--- src/rtl/au_div_4_seq.sv ---
// au_div_4_seq: sequential restoring divider, one quotient bit per clock with start/busy/done handshake
//  i_clk, i_rst          clock and synchronous active-high reset
//  i_start               request a division (accepted in IDLE or DONE)
//  i_dividend, i_divisor unsigned operands, latched on accept
//  o_busy                high while iterating
//  o_done                one-cycle pulse, results valid
//  o_quotient            quotient, held until the next completed operation
//  o_remainder           remainder, held until the next completed operation
//  o_div_zero            last operation had a zero divisor
module au_div_4_seq #(
    parameter int WIDTH = 4
) (
    input  logic             i_clk,
    input  logic             i_rst,
    input  logic             i_start,
    input  logic [WIDTH-1:0] i_dividend,
    input  logic [WIDTH-1:0] i_divisor,
    output logic             o_busy,
    output logic             o_done,
    output logic [WIDTH-1:0] o_quotient,
    output logic [WIDTH-1:0] o_remainder,
    output logic             o_div_zero
);
    localparam int CW = $clog2(WIDTH);
    localparam logic [1:0] IDLE = 2'd0;
    localparam logic [1:0] CALC = 2'd1;
    localparam logic [1:0] DONE = 2'd2;
    logic [1:0]       state_q, state_d;
    logic [CW-1:0]    cnt_q, cnt_d;
    logic [WIDTH:0]   r_q, r_d;
    logic [WIDTH-1:0] q_q, q_d, d_q, d_d, quo_q, quo_d, rem_q, rem_d;
    logic             dz_q, dz_d;
    logic [WIDTH:0]   t, dx, r_n;
    logic [WIDTH+1:0] sub;
    logic [WIDTH-1:0] q_n;
    logic             ge, last;
    // A restored remainder is always below the divisor, so its top bit never feeds the next step
    logic             unused_r_msb;
    assign unused_r_msb = r_q[WIDTH];
    assign t    = {r_q[WIDTH-1:0], q_q[WIDTH-1]};
    assign dx   = {1'b0, d_q};
    // Extra carry bit of t + ~dx + 1 is the no-borrow flag, i.e. t >= dx
    assign sub  = {1'b0, t} + {1'b0, ~dx} + (WIDTH+2)'(1);
    assign ge   = sub[WIDTH+1];
    assign r_n  = ge ? sub[WIDTH:0] : t;
    assign q_n  = {q_q[WIDTH-2:0], ge};
    assign last = cnt_q == CW'(WIDTH-1);
    always_comb begin
        state_d = state_q;
        cnt_d   = cnt_q;
        r_d     = r_q;
        q_d     = q_q;
        d_d     = d_q;
        quo_d   = quo_q;
        rem_d   = rem_q;
        dz_d    = dz_q;
        if (state_q == CALC) begin
            r_d   = r_n;
            q_d   = q_n;
            cnt_d = cnt_q + CW'(1);
            if (last) begin
                state_d = DONE;
                quo_d   = q_n;
                rem_d   = r_n[WIDTH-1:0];
                dz_d    = 1'b0;
            end
        end else if (i_start) begin
            r_d     = '0;
            q_d     = i_dividend;
            d_d     = i_divisor;
            cnt_d   = '0;
            state_d = (i_divisor == '0) ? DONE : CALC;
            if (i_divisor == '0) begin
                quo_d = '1;
                rem_d = i_dividend;
                dz_d  = 1'b1;
            end
        end else if (state_q == DONE) begin
            state_d = IDLE;
        end
    end
    always_ff @(posedge i_clk) begin
        if (i_rst) begin
            state_q <= IDLE;
            cnt_q   <= '0;
            r_q     <= '0;
            q_q     <= '0;
            d_q     <= '0;
            quo_q   <= '0;
            rem_q   <= '0;
            dz_q    <= 1'b0;
        end else begin
            state_q <= state_d;
            cnt_q   <= cnt_d;
            r_q     <= r_d;
            q_q     <= q_d;
            d_q     <= d_d;
            quo_q   <= quo_d;
            rem_q   <= rem_d;
            dz_q    <= dz_d;
        end
    end
    assign o_busy      = state_q == CALC;
    assign o_done      = state_q == DONE;
    assign o_quotient  = quo_q;
    assign o_remainder = rem_q;
    assign o_div_zero  = dz_q;
endmodule

--- config.mk ---
export PLATFORM = ihp-sg13g2
export DESIGN_NAME = au_div_4_seq
export DESIGN_NICKNAME = d
export VERILOG_FILES = /design/src/rtl/au_div_4_seq.sv
export SDC_FILE = /design/constraint.sdc
export NUM_CORES = 1
export LEC_CHECK = 0
export ABC_CLOCK_PERIOD_IN_PS = 1600
export BUFFER_PORTS_ARGS = -buffer_cell sg13g2_buf_2
export CAP_MARGIN = 0
export CORE_MARGIN = 20
export CORE_UTILIZATION = 55
export DETAILED_ROUTE_END_ITERATION = 16
export GPL_ROUTABILITY_DRIVEN = 0
export GPL_TIMING_DRIVEN = 0
export PLACE_DENSITY = 0.78
export SLEW_MARGIN = 5
export SYNTH_ARGS = -nofsm -noshare
export SYNTH_HDL_FRONTEND = slang
export SYNTH_SLANG_ARGS = --single-unit
--- constraint.sdc ---
create_clock -name i_clk -period 1.6 [get_ports i_clk]
set_input_delay 0.16 -clock i_clk [delete_from_list [all_inputs] [get_ports i_clk]]
set_output_delay 0.16 -clock i_clk [all_outputs]
set_load 0.02 [all_outputs]
# Word level (Yosys, flattened, before mapping)
# Index checks and enable logic that the tools add are counted.
word_totals:
  romBits: 0
  n_memories: 0
  reg_bits: 25
  latchBits: 0
  output_inout_bits: 11
  word_cells: 48
  mem_bits_rw: 0
op_classes:
  reduce_logical: 7
  div_mod_pow: 0
  mul: 0
  magnitude_cmp: 0
  shifts: 0
  add_sub_neg: 3
  n_bitwise: 2
  n_eq_ne: 4
  mux: 24
ops:
  columns: ["cell", "n"]
  rows:
  - ["$mux 4", 13]
  - ["$mux 2", 7]
  - ["$add 5x5->6", 1]
  - ["$add 6x1->6 const B", 1]
  - ["$not 4->5", 1]
  - ["$eq 2x2->1 const B", 2]
  - ["$logic_not 4->1", 1]
  - ["$mux 1", 4]
  - ["$reduce_and 2->1", 2]
  - ["$reduce_bool 2->1", 2]
  - ["$reduce_and 3->1", 1]
  - ["$reduce_bool 3->1", 1]
  - ["$add 2x1->2 const B", 1]
  - ["$eq 2x1->1 const B", 1]
  - ["$ne 2x1->1 const B", 1]
  - ["$not 1->1", 1]

# Depth between registers and ports, before layout
# Gate-level depths: netlist of run 1.
logic_depth:
  word_depth: 6
  ltp_mapped: 9

# Worst setup path after synthesis of run 1
# OpenSTA, ideal clock, no wires.
synth_path:
  kind: "reg-to-reg"
  start: "register state_q[1]"
  end: "register rem_q[2] (netlist: o_remainder[2])"
  path_stages_with_launch: 10
  n_path_buf: 2
  setup_time_ps: 128
  arrival_ps: 953
  setup_slack_ps: 519
  t_required_ps: 1472
  cell_sequence: "dfrbpq_1 > nand2b_1 > inv_1 > buf_4 > or3_1 > and2_1 > buf_4 > a22oi_1 > or2_1 > o21ai_1"
synth_between:
  elab_chain_len: 3
  word_cells_on_any_way: 6
  classes_between: "eq/ne (2); mux (1); reduce/logical (3)"
synth_lines:
  columns: ["item", "line", "text"]
  rows:
  - ["from (decl)", "28", "logic [1:0] state_q, state_d;"]
  - ["from (signal assigned)", "93", "state_q <= state_d;"]
  - ["$eq 2x1->1 (*)", null, null]
  - ["via o_busy", "18", "output logic o_busy,"]
  - ["$ne 2x1->1 (no source line) / $reduce_bool 2->1 (equally long branches)", null, null]
  - ["$reduce_and 3->1 (no source line)", null, null]
  - ["to (signal assigned)", "99", "rem_q <= rem_d;"]
  - ["to (decl)", "31", "logic [WIDTH-1:0] q_q, q_d, d_q, d_d, quo_q, quo_d, rem_q, rem_d;"]
# The timed path passes the listed nets; every way through them passes the cells marked *.
# A chain may end at the register's enable or synchronous reset.

# Worst setup path in the final report of run 1
layout_path:
  start: "register state_q[1]"
  end: "register rem_q[2] (netlist: o_remainder[2])"
layout_between:
  elab_chain_len: 3
  word_cells_on_any_way: 6
  classes_between: "eq/ne (2); mux (1); reduce/logical (3)"
layout_lines:
  columns: ["item", "line", "text"]
  rows:
  - ["$eq 2x1->1 (*)", "57", "if (state_q == CALC) begin"]
  - ["$ne 2x1->1 (no source line) / $reduce_bool 2->1 (equally long branches)", null, null]
  - ["$reduce_and 3->1 (no source line)", null, null]
# Mark *: on every way between the ends. The rest lies on a longest branch, timed or not.

==> results of run 1 <==
==> through the flow <==
stage / hold WS [ns] / setup WS, ns / util, %
2_1_floorplan: 0.2693 / 0.5193 / -
3_3_place_gp: 0.2898 / 0.4269 / 67.71
3_5_place_dp: 0.2974 / 0.02555 / 69.03
4_1_cts: 0.1117 / 0.08133 / 70.46
5_1_grt: 0.09893 / 0.02570 / 70.51
6_report: 0.1205 / 0.1458 / 70.51
==> worst max-delay path, cell delays in order, from the launching register on <==
cell	delay, ns
dfrbpq_1	0.22
nand2b_1	0.12
inv_1	0.07
buf_4	0.10
buf_2	0.13
or3_1	0.14
and2_1	0.11
buf_4	0.09
buf_2	0.12
a22oi_1	0.07
or2_1	0.11
o21ai_1	0.04
==> how the worst max path moves through the flow <==
stage                    start             end  cells past startpoint  slack, ns
global placement    state_q[1]  o_remainder[2]                      9       0.43
CTS                 state_q[1]  o_remainder[2]                     11       0.08
global route        state_q[1]  o_remainder[2]                     11       0.03
finish              state_q[1]  o_remainder[2]                     11       0.15
detailed placement  state_q[1]  o_remainder[2]                     11       0.03
floorplan           state_q[1]  o_remainder[2]                      9       0.52
==> cell usage in the layout, fill, tap and decap left out, types with 5 or more instances in the layout <==
master / n
buf_2: 27
dfrbpq_1: 25
tiehi: 25
a21oi_1: 18
nand2_1: 17
o21ai_1: 15
buf_1: 12
nor2_1: 12
nor3_1: 12
inv_1: 10
nand2b_1: 9
nand3_1: 8
nor2b_1: 5
==> cells by family after synthesis <==
kind of cell              after synthesis
and+or+nand+nor                        81
muxes                                   4
xor gates and xnor gates                2
DFF                                    25
AOI/OAI and AO/OA                      42
buffers and inverters                  18
other                                   1
==> layout make-up <==
cell class / instances / share of cell area (%)
plain buffers: 10 / 3.559
clock buffers: 5 / 1.459
clock inverters: 3 / 0.5251
inverters: 8 / 1.459
multi-input cells: 129 / 39.96
flip-flops and latches: 25 / 39.38
tie cells: 25 / 5.834
repair buffers: 28 / 7.818
==> state kept, by name (all words and copies together) (netlist names) <==
name,count
state_q,2
o_quotient,4
r_q,4
d_q,4
o_remainder,4
cnt_q,2
q_q,4
o_div_zero,1
==> power groups by stage <==
stage / registers [mW] / logic (mW) / clock network, mW
floorplan: 0.897 / 0.0871 / 0
global placement: 0.898 / 0.119 / 0
detailed placement: 0.900 / 0.127 / 0
CTS: 0.881 / 0.128 / 0.212
global route: 0.881 / 0.143 / 0.235
finish: 0.882 / 0.131 / 0.202
==> routing by layer <==
metal | up-vias | global-route usage [%] | part of all wire [%]
Metal5 | - | 0 | 0
Metal4 | 0 | 0 | 5.0
Metal3 | 52 | 8.804 | 40
Metal2 | 597 | 16.68 | 55
Metal1 | 708 | - | -
==> what timing repair did <==
item / in CTS / in global routing
cloned: 0 / 0
gates resized for setup: 1 / 1
setup endpoints to repair: 1 / 2
pin swaps: 0 / 0
==> metrics.md, run 1 <==
| Metric | Value |
|---|---|
| Outcome | finished, final reports clean |
| WL Metal4 | approximately 260 µm |
| Internal | 0.9891 mW |
| Core Region | about 4400 µm² |
| Number of synthesized register bits | 25 |
| Period utilisation layout | just over 90% |
| Postcts setup bufs | 0 |
| Net Sw Frac | approximately 19% |
| Reg2Reg Launch Point | state_q[1] |
| H-Tree Level Count | 2 |
| Cell Area, Synth | about 2600 µm² |
| Port Buffer Count | 20 |
| Hold_sp | i_divisor[3] |
| Crit path capture type | flop |
| Via-per-instance ratio | between 5 and 6 |
| Final net count | roughly 240 |
| Area delta synth->final | 18.21% |
| Hold Crit Class | in2reg |
| Share of layout cells above drive strength 1 | between 15 and 20% |
| Grt ovf | 0 |
| Primary FF master, synth | dfrbpq_1 |
| Metal3 wire length | between 2 and 2.5 mm |
| Req. time, crit path | roughly 1.7 ns |
| Hpwl dp | 4.136 mm |
| Routed Antenna Nets | 0 |
| Yosys warnings | 1 |
| CTS Sinks | 25 |
| Final hold violations | 0 |
| Placed cell area | between 3000 and 4000 µm² |
| Setup_tns | 0 ns |
| Diodes inserted | 0 |
| Max-fanout violation count | 0 |
| Switching pwr | 0.2259 mW |
| Initial DRC count | between 100 and 150 |
| Wire per inst | about 22 µm |
| Clk Latency, worst-skew pair | about 0.21 ns |
| Most instantiated cells after synthesis | 25 x dfrbpq_1, 18 x a21oi_1, 17 x nand2_1 |
| Final Instance Area | 3110 µm² |
| DIE AREA | 11920 µm² |
| Sequential share of power | 72.6% |
| First-pass GRT wire length | roughly 8.2 mm |
| Clock Tree Root | buf_2 |
| Io pins | 22 |
| Average size of a mapped cell | roughly 15 µm² |
| Compound-cell area share of the yosys netlist | around 16% |
| Placed cell count | roughly 230 |
| Crit path max fanout | 8 |
| Clock network power share | 16.7% |
| Post-Syn Instances | around 170 |
| Worst r2r path cells | 11 |
| Routed WL | between 5 and 6 mm |
| RSZ-0062 raised after global routing | no |
| Hold EP | d_q[3] |
| Min Tclk post-route | 1.454 ns |
| Max_slew headroom | around nine tenths |
| Clock transition at path regs | 0.08 ns |
| Combinational share of power | ~11% |
| Clk buf depth | 2 |
| TAP cells | 0 |
| Initial core utilization | 59.65% |
| Reg-to-reg endpoint | o_remainder[2] |
| Filler cells | 228 |
| Largest family of logic cells by synthesized area | simple AND/OR/NAND/NOR gates |
| Mux contribution to synthesized area | ~2.8% |
| Post-route DRC | 0 |
| Drt pass-1 iters | 4 |
| Arr. time, crit path | ~1.5 ns |
| Max-cap viol count | 0 |
| Post-route insts no fill | between 200 and 250 |
| Clk_skew | 0.01258 ns |
| Post-synthesis xor/xnor area fraction | under 10% |
| Initial antenna violation count | 0 |
| Design Power | 1.215 mW |
| CTS Hold Bufs | 0 |
| Metal2 wire length | around 2.8 mm |
| Final number of setup-violating endpoints | 0 |
| Simple-Gate Fraction of Synth Area | 27.66% |
| Die Wd | about 110 µm |
| Yosys cell types | 30 |
| Reg area | roughly 1200 µm² |
| Yosys top cell area share | about 47% |
| Synth top area cells | dfrbpq_1 47%, a21oi_1 6.2%, o21ai_1 5.2% |
| Max-slew violation count | 0 |
| Hold Crit Depth | 3 |
| TritonCTS Buffers | 5 |
| Vias in the first global route | between 1000 and 1500 |
| Setup CP Type | reg2reg |
| Area leader, netlist | dfrbpq_1 |
| Worst slew pin tran | around 0.28 ns |
| Cell Pwr Density | 390.7 nW/µm² |
| Fmax | 687.7 MHz |
| Worst vdd ir | around 4200 µV |
| Largest net degree at the start of global routing | 9 |
| CTS tree | built |
| Die Span Y | around 110 µm |
| Reg2reg setup slack | 0.15 ns |
| GRT Resource Usage Total | roughly 6.1% |
| Count leader, synth | dfrbpq_1 |
| Setup crit start kind | flop |
| Sequential fraction of the synthesis area | roughly 47% |
| Row Count | 17 |
| Via count | 1357 |
| Area of the multi-input gates | ~1200 µm² |
| LEAKAGE | roughly 94 nW |
Note: power is estimated with default switching activity, not from simulation.
==> run 2: changes to the inputs <==
Settings changed: PLACE_DENSITY 0.78 to not set, PLACE_DENSITY_LB_ADDON set to 0.2.
==> metrics.md, run 2 (synthesis gave the netlist of run 1 again) <==
| Metric | Value |
|---|---|
| Worst path cell trace | nand2b_1 > inv_1 > buf_4 > buf_2 > or3_1 > and2_1 > buf_4 > buf_2 > a22oi_1 > or2_1 > o21ai_1 |
| Reg2reg setup slack | approximately 0.16 ns |
| Final Util | just over 70% |
| DIE AREA | about 12000 µm² |
| TAP cells | 0 |
| Reg area | between 1000 and 1500 µm² |
| Hold EP | d_q[2] |
| Max-slew violation count | 0 |
| Crit path capture type | flop |
| Min Tclk post-route | 1.443 ns |
| Largest net degree at the start of global routing | 9 |
| Initial DRC count | between 90 and 100 |
| Routed WL | 5.168 mm |
| Area delta synth->final | 18.21% |
| Initial core utilization | just under 60% |
| Die Wd | about 110 µm |
| Worst r2r path cells | 11 |
| CTS Sinks | 25 |
| Grt ovf | 0 |
| Final number of setup-violating endpoints | 0 |
| Design Power | 1.215 mW |
| Initial antenna violation count | 0 |
| Via-per-instance ratio | 6.124 |
| Crit path setup slack, layout | between 0.15 and 0.2 ns |
| Hold_sp | i_divisor[2] |
| Post-route DRC | 0 |
| Hold Crit Class | in2reg |
| Share of layout cells above drive strength 1 | 15.88% |
| Reg-to-reg endpoint | o_remainder[2] |
| Clk_skew | about 0.013 ns |
| Placed cell count | 225 |
| Core Region | around 4400 µm² |
| Max-fanout violation count | 0 |
| Hold Crit Depth | 3 |
| Filler cells | around 230 |
| Final hold violations | 0 |
| Vias in the first global route | 1327 |
| Wire per inst | roughly 22 µm |
| Postcts setup bufs | 0 |
| Setup crit start kind | flop |
| Fmax | roughly 700 MHz |
| H-Tree Level Count | 2 |
| Max-cap viol count | 0 |
| Worst path max stage delay | between 0.2 and 0.25 ns |
| Cell Pwr Density | about 390 nW/µm² |
| Max_slew headroom | around 90% |
| Req. time, crit path | roughly 1.7 ns |
| First-pass GRT wire length | roughly 8.2 mm |
| TritonCTS Buffers | 5 |
| Setup_tns | 0 ns |
| Clk buf depth | 2 |
| CTS tree | built |
| Io pins | 22 |
| Clk Latency, worst-skew pair | 0.21 ns |
| Clock transition at path regs | around 0.08 ns |
| Most frequent cells in the layout | 27 x buf_2, 25 x dfrbpq_1, 25 x tiehi |
| Final Instance Area | 3110 µm² |
| Port Buffer Count | 20 |
| Outcome | finished, final reports clean |
| RSZ-0062 raised after global routing | no |
| Die Span Y | approximately 110 µm |
| Worst slew pin tran | approximately 0.24 ns |
| Crit path max fanout | 8 |
| Hold Slack | ~0.13 ns |
| Row Count | 17 |
| Routed Antenna Nets | 0 |
| GRT Resource Usage Total | 6.125% |
| Drt pass-1 iters | 4 |
| Diodes inserted | 0 |
| Critical-path top delay cell | dfrbpq_1 |
| LEAKAGE | approximately 94 nW |
| Clock Tree Root | buf_2 |
| Final net count | 243 |
| Hpwl dp | 4.170 mm |
| Place WS | between 0.03 and 0.04 ns |
| Via count | ~1400 |
| Area of the multi-input gates | between 1000 and 1500 µm² |
| Period utilisation layout | between 90 and 100% |
| Reg2Reg Launch Point | state_q[1] |
| Placed cell area | 3045 µm² |
| Setup CP Type | reg2reg |
| Arr. time, crit path | about 1.5 ns |
| Worst vdd ir | about 3900 µV |
| Post-route insts no fill | roughly 230 |
| Commonest non-fill, non-tap cell in the layout | buf_2 |
[run 2: worst max path at each step]
| stage | startpoint | to | slack, ns | cells after the start |
|---|---|---|---|---|
| final | state_q[1] | o_remainder[2] | 0.16 | 11 |
| after global routing | state_q[0] | o_quotient[0] | 0.04 | 11 |
| after CTS | state_q[0] | o_remainder[2] | 0.02 | 11 |
| after detailed placement | state_q[1] | o_remainder[2] | 0.03 | 11 |
| after global placement | state_q[1] | o_remainder[2] | 0.43 | 9 |
| after floorplan | state_q[1] | o_remainder[2] | 0.52 | 9 |
[run 2: critical path: cells and delay by family (launching register included)]
family / cells / cell delay [ns]
and+or+nand+nor: 4 / 0.49
DFF: 1 / 0.21
AOI/OAI and AO/OA: 2 / 0.11
buffers and inverters: 5 / 0.53
[run 2: report_power, final]
group / switching, mW / internal, mW / total, mW
Sequential: 0.0154 / 0.866 / 0.881
Combinational: 0.0758 / 0.0544 / 0.130
Clock: 0.135 / 0.0687 / 0.204
Total: 0.226 / 0.989 / 1.22
[run 2: metal layers]
metal,part of all wire [%],GRT usage (%),wire [µm],vias to the layer above
Metal5,0.48,0,25,-
Metal4,8.2,0,426,2
Metal3,39,8.566,2035,74
Metal2,52,17.04,2680,637
Metal1,-,-,-,714
[run 2: cell type report]
cell class / instances / share of cell area [%]
multi-input cells: 129 / 39.96
flip-flops and latches: 25 / 39.38
inverters: 8 / 1.459
plain buffers: 10 / 3.559
tie cells: 25 / 5.834
repair buffers: 28 / 7.818
clock buffers: 5 / 1.459
clock inverters: 3 / 0.5251
[run 2: timing repair]
action	CTS	global route
resized for setup	0	2
endpoints found under the setup margin	0	5
hold buffers	0	0
endpoints found under the hold margin	0	0
==> run 3: changes to the inputs <==
Settings changed: PLACE_DENSITY set to 0.74, PLACE_DENSITY_LB_ADDON 0.2 to not set.
==> metrics.md, run 3 (synthesis gave the netlist of run 1 again) <==
| Metric | Value |
|---|---|
| RSZ-0062 raised after global routing | no |
| Req. time, crit path | 1.70 ns |
| Initial DRC count | 127 |
| Worst vdd ir | around 2400 µV |
| Crit path setup slack, layout | around 0.16 ns |
| Post-route insts no fill | roughly 230 |
| Final number of setup-violating endpoints | 0 |
| Max-slew violation count | 0 |
| Period utilisation layout | ~90% |
| Routing usage on Metal4 | 0% |
| Hold Crit Class | in2reg |
| TritonCTS Buffers | 5 |
| Worst r2r path cells | 11 |
| Io pins | 22 |
| Placed cell count | roughly 230 |
| Fmax | about 700 MHz |
| Reg2reg setup slack | around 0.16 ns |
| Port Buffer Count | 20 |
| Reg-to-reg endpoint | o_remainder[2] |
| Worst slew pin tran | roughly 0.27 ns |
| Min Tclk post-route | approximately 1.4 ns |
| Arr. time, crit path | 1.53 ns |
| H-Tree Level Count | 2 |
| Diodes inserted | 0 |
| Post-route DRC | 0 |
| Largest net degree at the start of global routing | 9 |
| Drt pass-1 iters | 4 |
| Die Wd | 109.2 µm |
| LEAKAGE | 92.15 nW |
| First-pass GRT wire length | about 8.5 mm |
| Clk buf depth | 2 |
| Max-fanout violation count | 0 |
| CTS tree | built |
| Busiest grt layer | Metal2 |
| Cell Pwr Density | 391.9 nW/µm² |
| Share of layout cells above drive strength 1 | 15.88% |
| Final Util | a little over two thirds |
| Initial core utilization | 59.65% |
| Core Region | 4411 µm² |
| Setup CP Type | reg2reg |
| Most frequent cells in the layout | 27 x buf_2, 25 x dfrbpq_1, 25 x tiehi |
| DIE AREA | 11920 µm² |
| Routed WL | around 5.2 mm |
| Grt ovf | 0 |
| Wire per inst | around 22 µm |
| CP startpoint | state_q[0] |
| Final hold violations | 0 |
| Vias in the first global route | 1367 |
| Crit path to | o_remainder[2] |
| Metal3 usage | approximately a tenth |
| Outcome | finished, final reports clean |
| Initial antenna violation count | 0 |
| Metal2 Use GR | around 17% |
| GRT Resource Usage Total | under 10% |
| Crit path max fanout | 8 |
| Clk_skew | roughly 0.014 ns |
| Routed Antenna Nets | 0 |
| Clock Tree Root | buf_2 |
| Crit path capture type | flop |
| Setup crit start kind | flop |
| Clock transition at path regs | around 0.090 ns |
| Max-cap viol count | 0 |
| Commonest non-fill, non-tap cell in the layout | buf_2 |
| Area delta synth->final | 18.21% |
| Via count | ~1400 |
| Final net count | between 200 and 250 |
| Hpwl dp | roughly 4.2 mm |
| Setup_tns | 0 ns |
| CTS Sinks | 25 |
| Clk Latency, worst-skew pair | 0.22 ns |
| Max_slew headroom | ~89% |
| Place WS | between 0.03 and 0.04 ns |
| Reg2Reg Launch Point | state_q[0] |
| TAP cells | 0 |
| Via-per-instance ratio | around 5.8 |
| Die Span Y | approximately 110 µm |
| Row Count | 17 |
## run 3: cell counts in the layout (fill, tap and decap cells not counted)
Identical to the previous run, type by type.
## run 3: through the flow
stage | hold WS, ns | total power [mW] | instance area [µm²]
floorplan | 0.2693 | 0.9842 | 2805
global placement | 0.2897 | 1.018 | 2987
detailed placement | 0.3025 | 1.029 | 3045
CTS | 0.1072 | 1.221 | 3106
global route | 0.1021 | 1.259 | 3110
finish | 0.1124 | 1.219 | 3110
## run 3: worst min path at each step
stage	depth (start not counted)	end	start	slack, ns
after floorplan	2	d_q[0]	i_divisor[0]	0.27
after global placement	2	o_remainder[0]	o_remainder[0]	0.29
after detailed placement	2	o_quotient[2]	o_quotient[2]	0.30
after CTS	3	d_q[3]	i_divisor[3]	0.11
after global routing	3	d_q[3]	i_divisor[3]	0.10
final	3	d_q[3]	i_divisor[3]	0.11
## run 3: power by group
group	total [mW]	internal, mW	switching [mW]
Clock	0.206	0.0686	0.137
Sequential	0.882	0.866	0.0157
Combinational	0.132	0.0544	0.0772
Total	1.22	0.989	0.230
## run 3: worst max-delay path, stage by stage (launching register included)
cell and delay (ns):
dfrbpq_1 0.23, nand2b_1 0.10, inv_1 0.06, buf_4 0.10
buf_2 0.14, or3_1 0.15, and2_1 0.12, buf_4 0.10
buf_2 0.12, a22oi_1 0.07, or2_1 0.11, o21ai_1 0.04
## run 3: timing repair
action / 4_1_cts / 5_1_grt
hold buffers: 0 / 0
setup buffers: 0 / 0
resized for setup: 0 / 2
endpoints found under the setup margin: 0 / 5
## run 3: layout make-up
cell class | instances | area, µm²
repair buffers | 28 | 243.1
inverters | 8 | 45.36
fillers | 230 | 1301
tie cells | 25 | 181.4
plain buffers | 10 | 110.7
multi-input cells | 129 | 1243
clock buffers | 5 | 45.36
clock inverters | 3 | 16.33
flip-flops and latches | 25 | 1225
## run 3: routing by layer
layer | part of all wire [%] | wire, µm
Metal4 | 2.8 | 148
Metal3 | 42 | 2168
Metal2 | 55 | 2883
Metal5 | 0 | 0
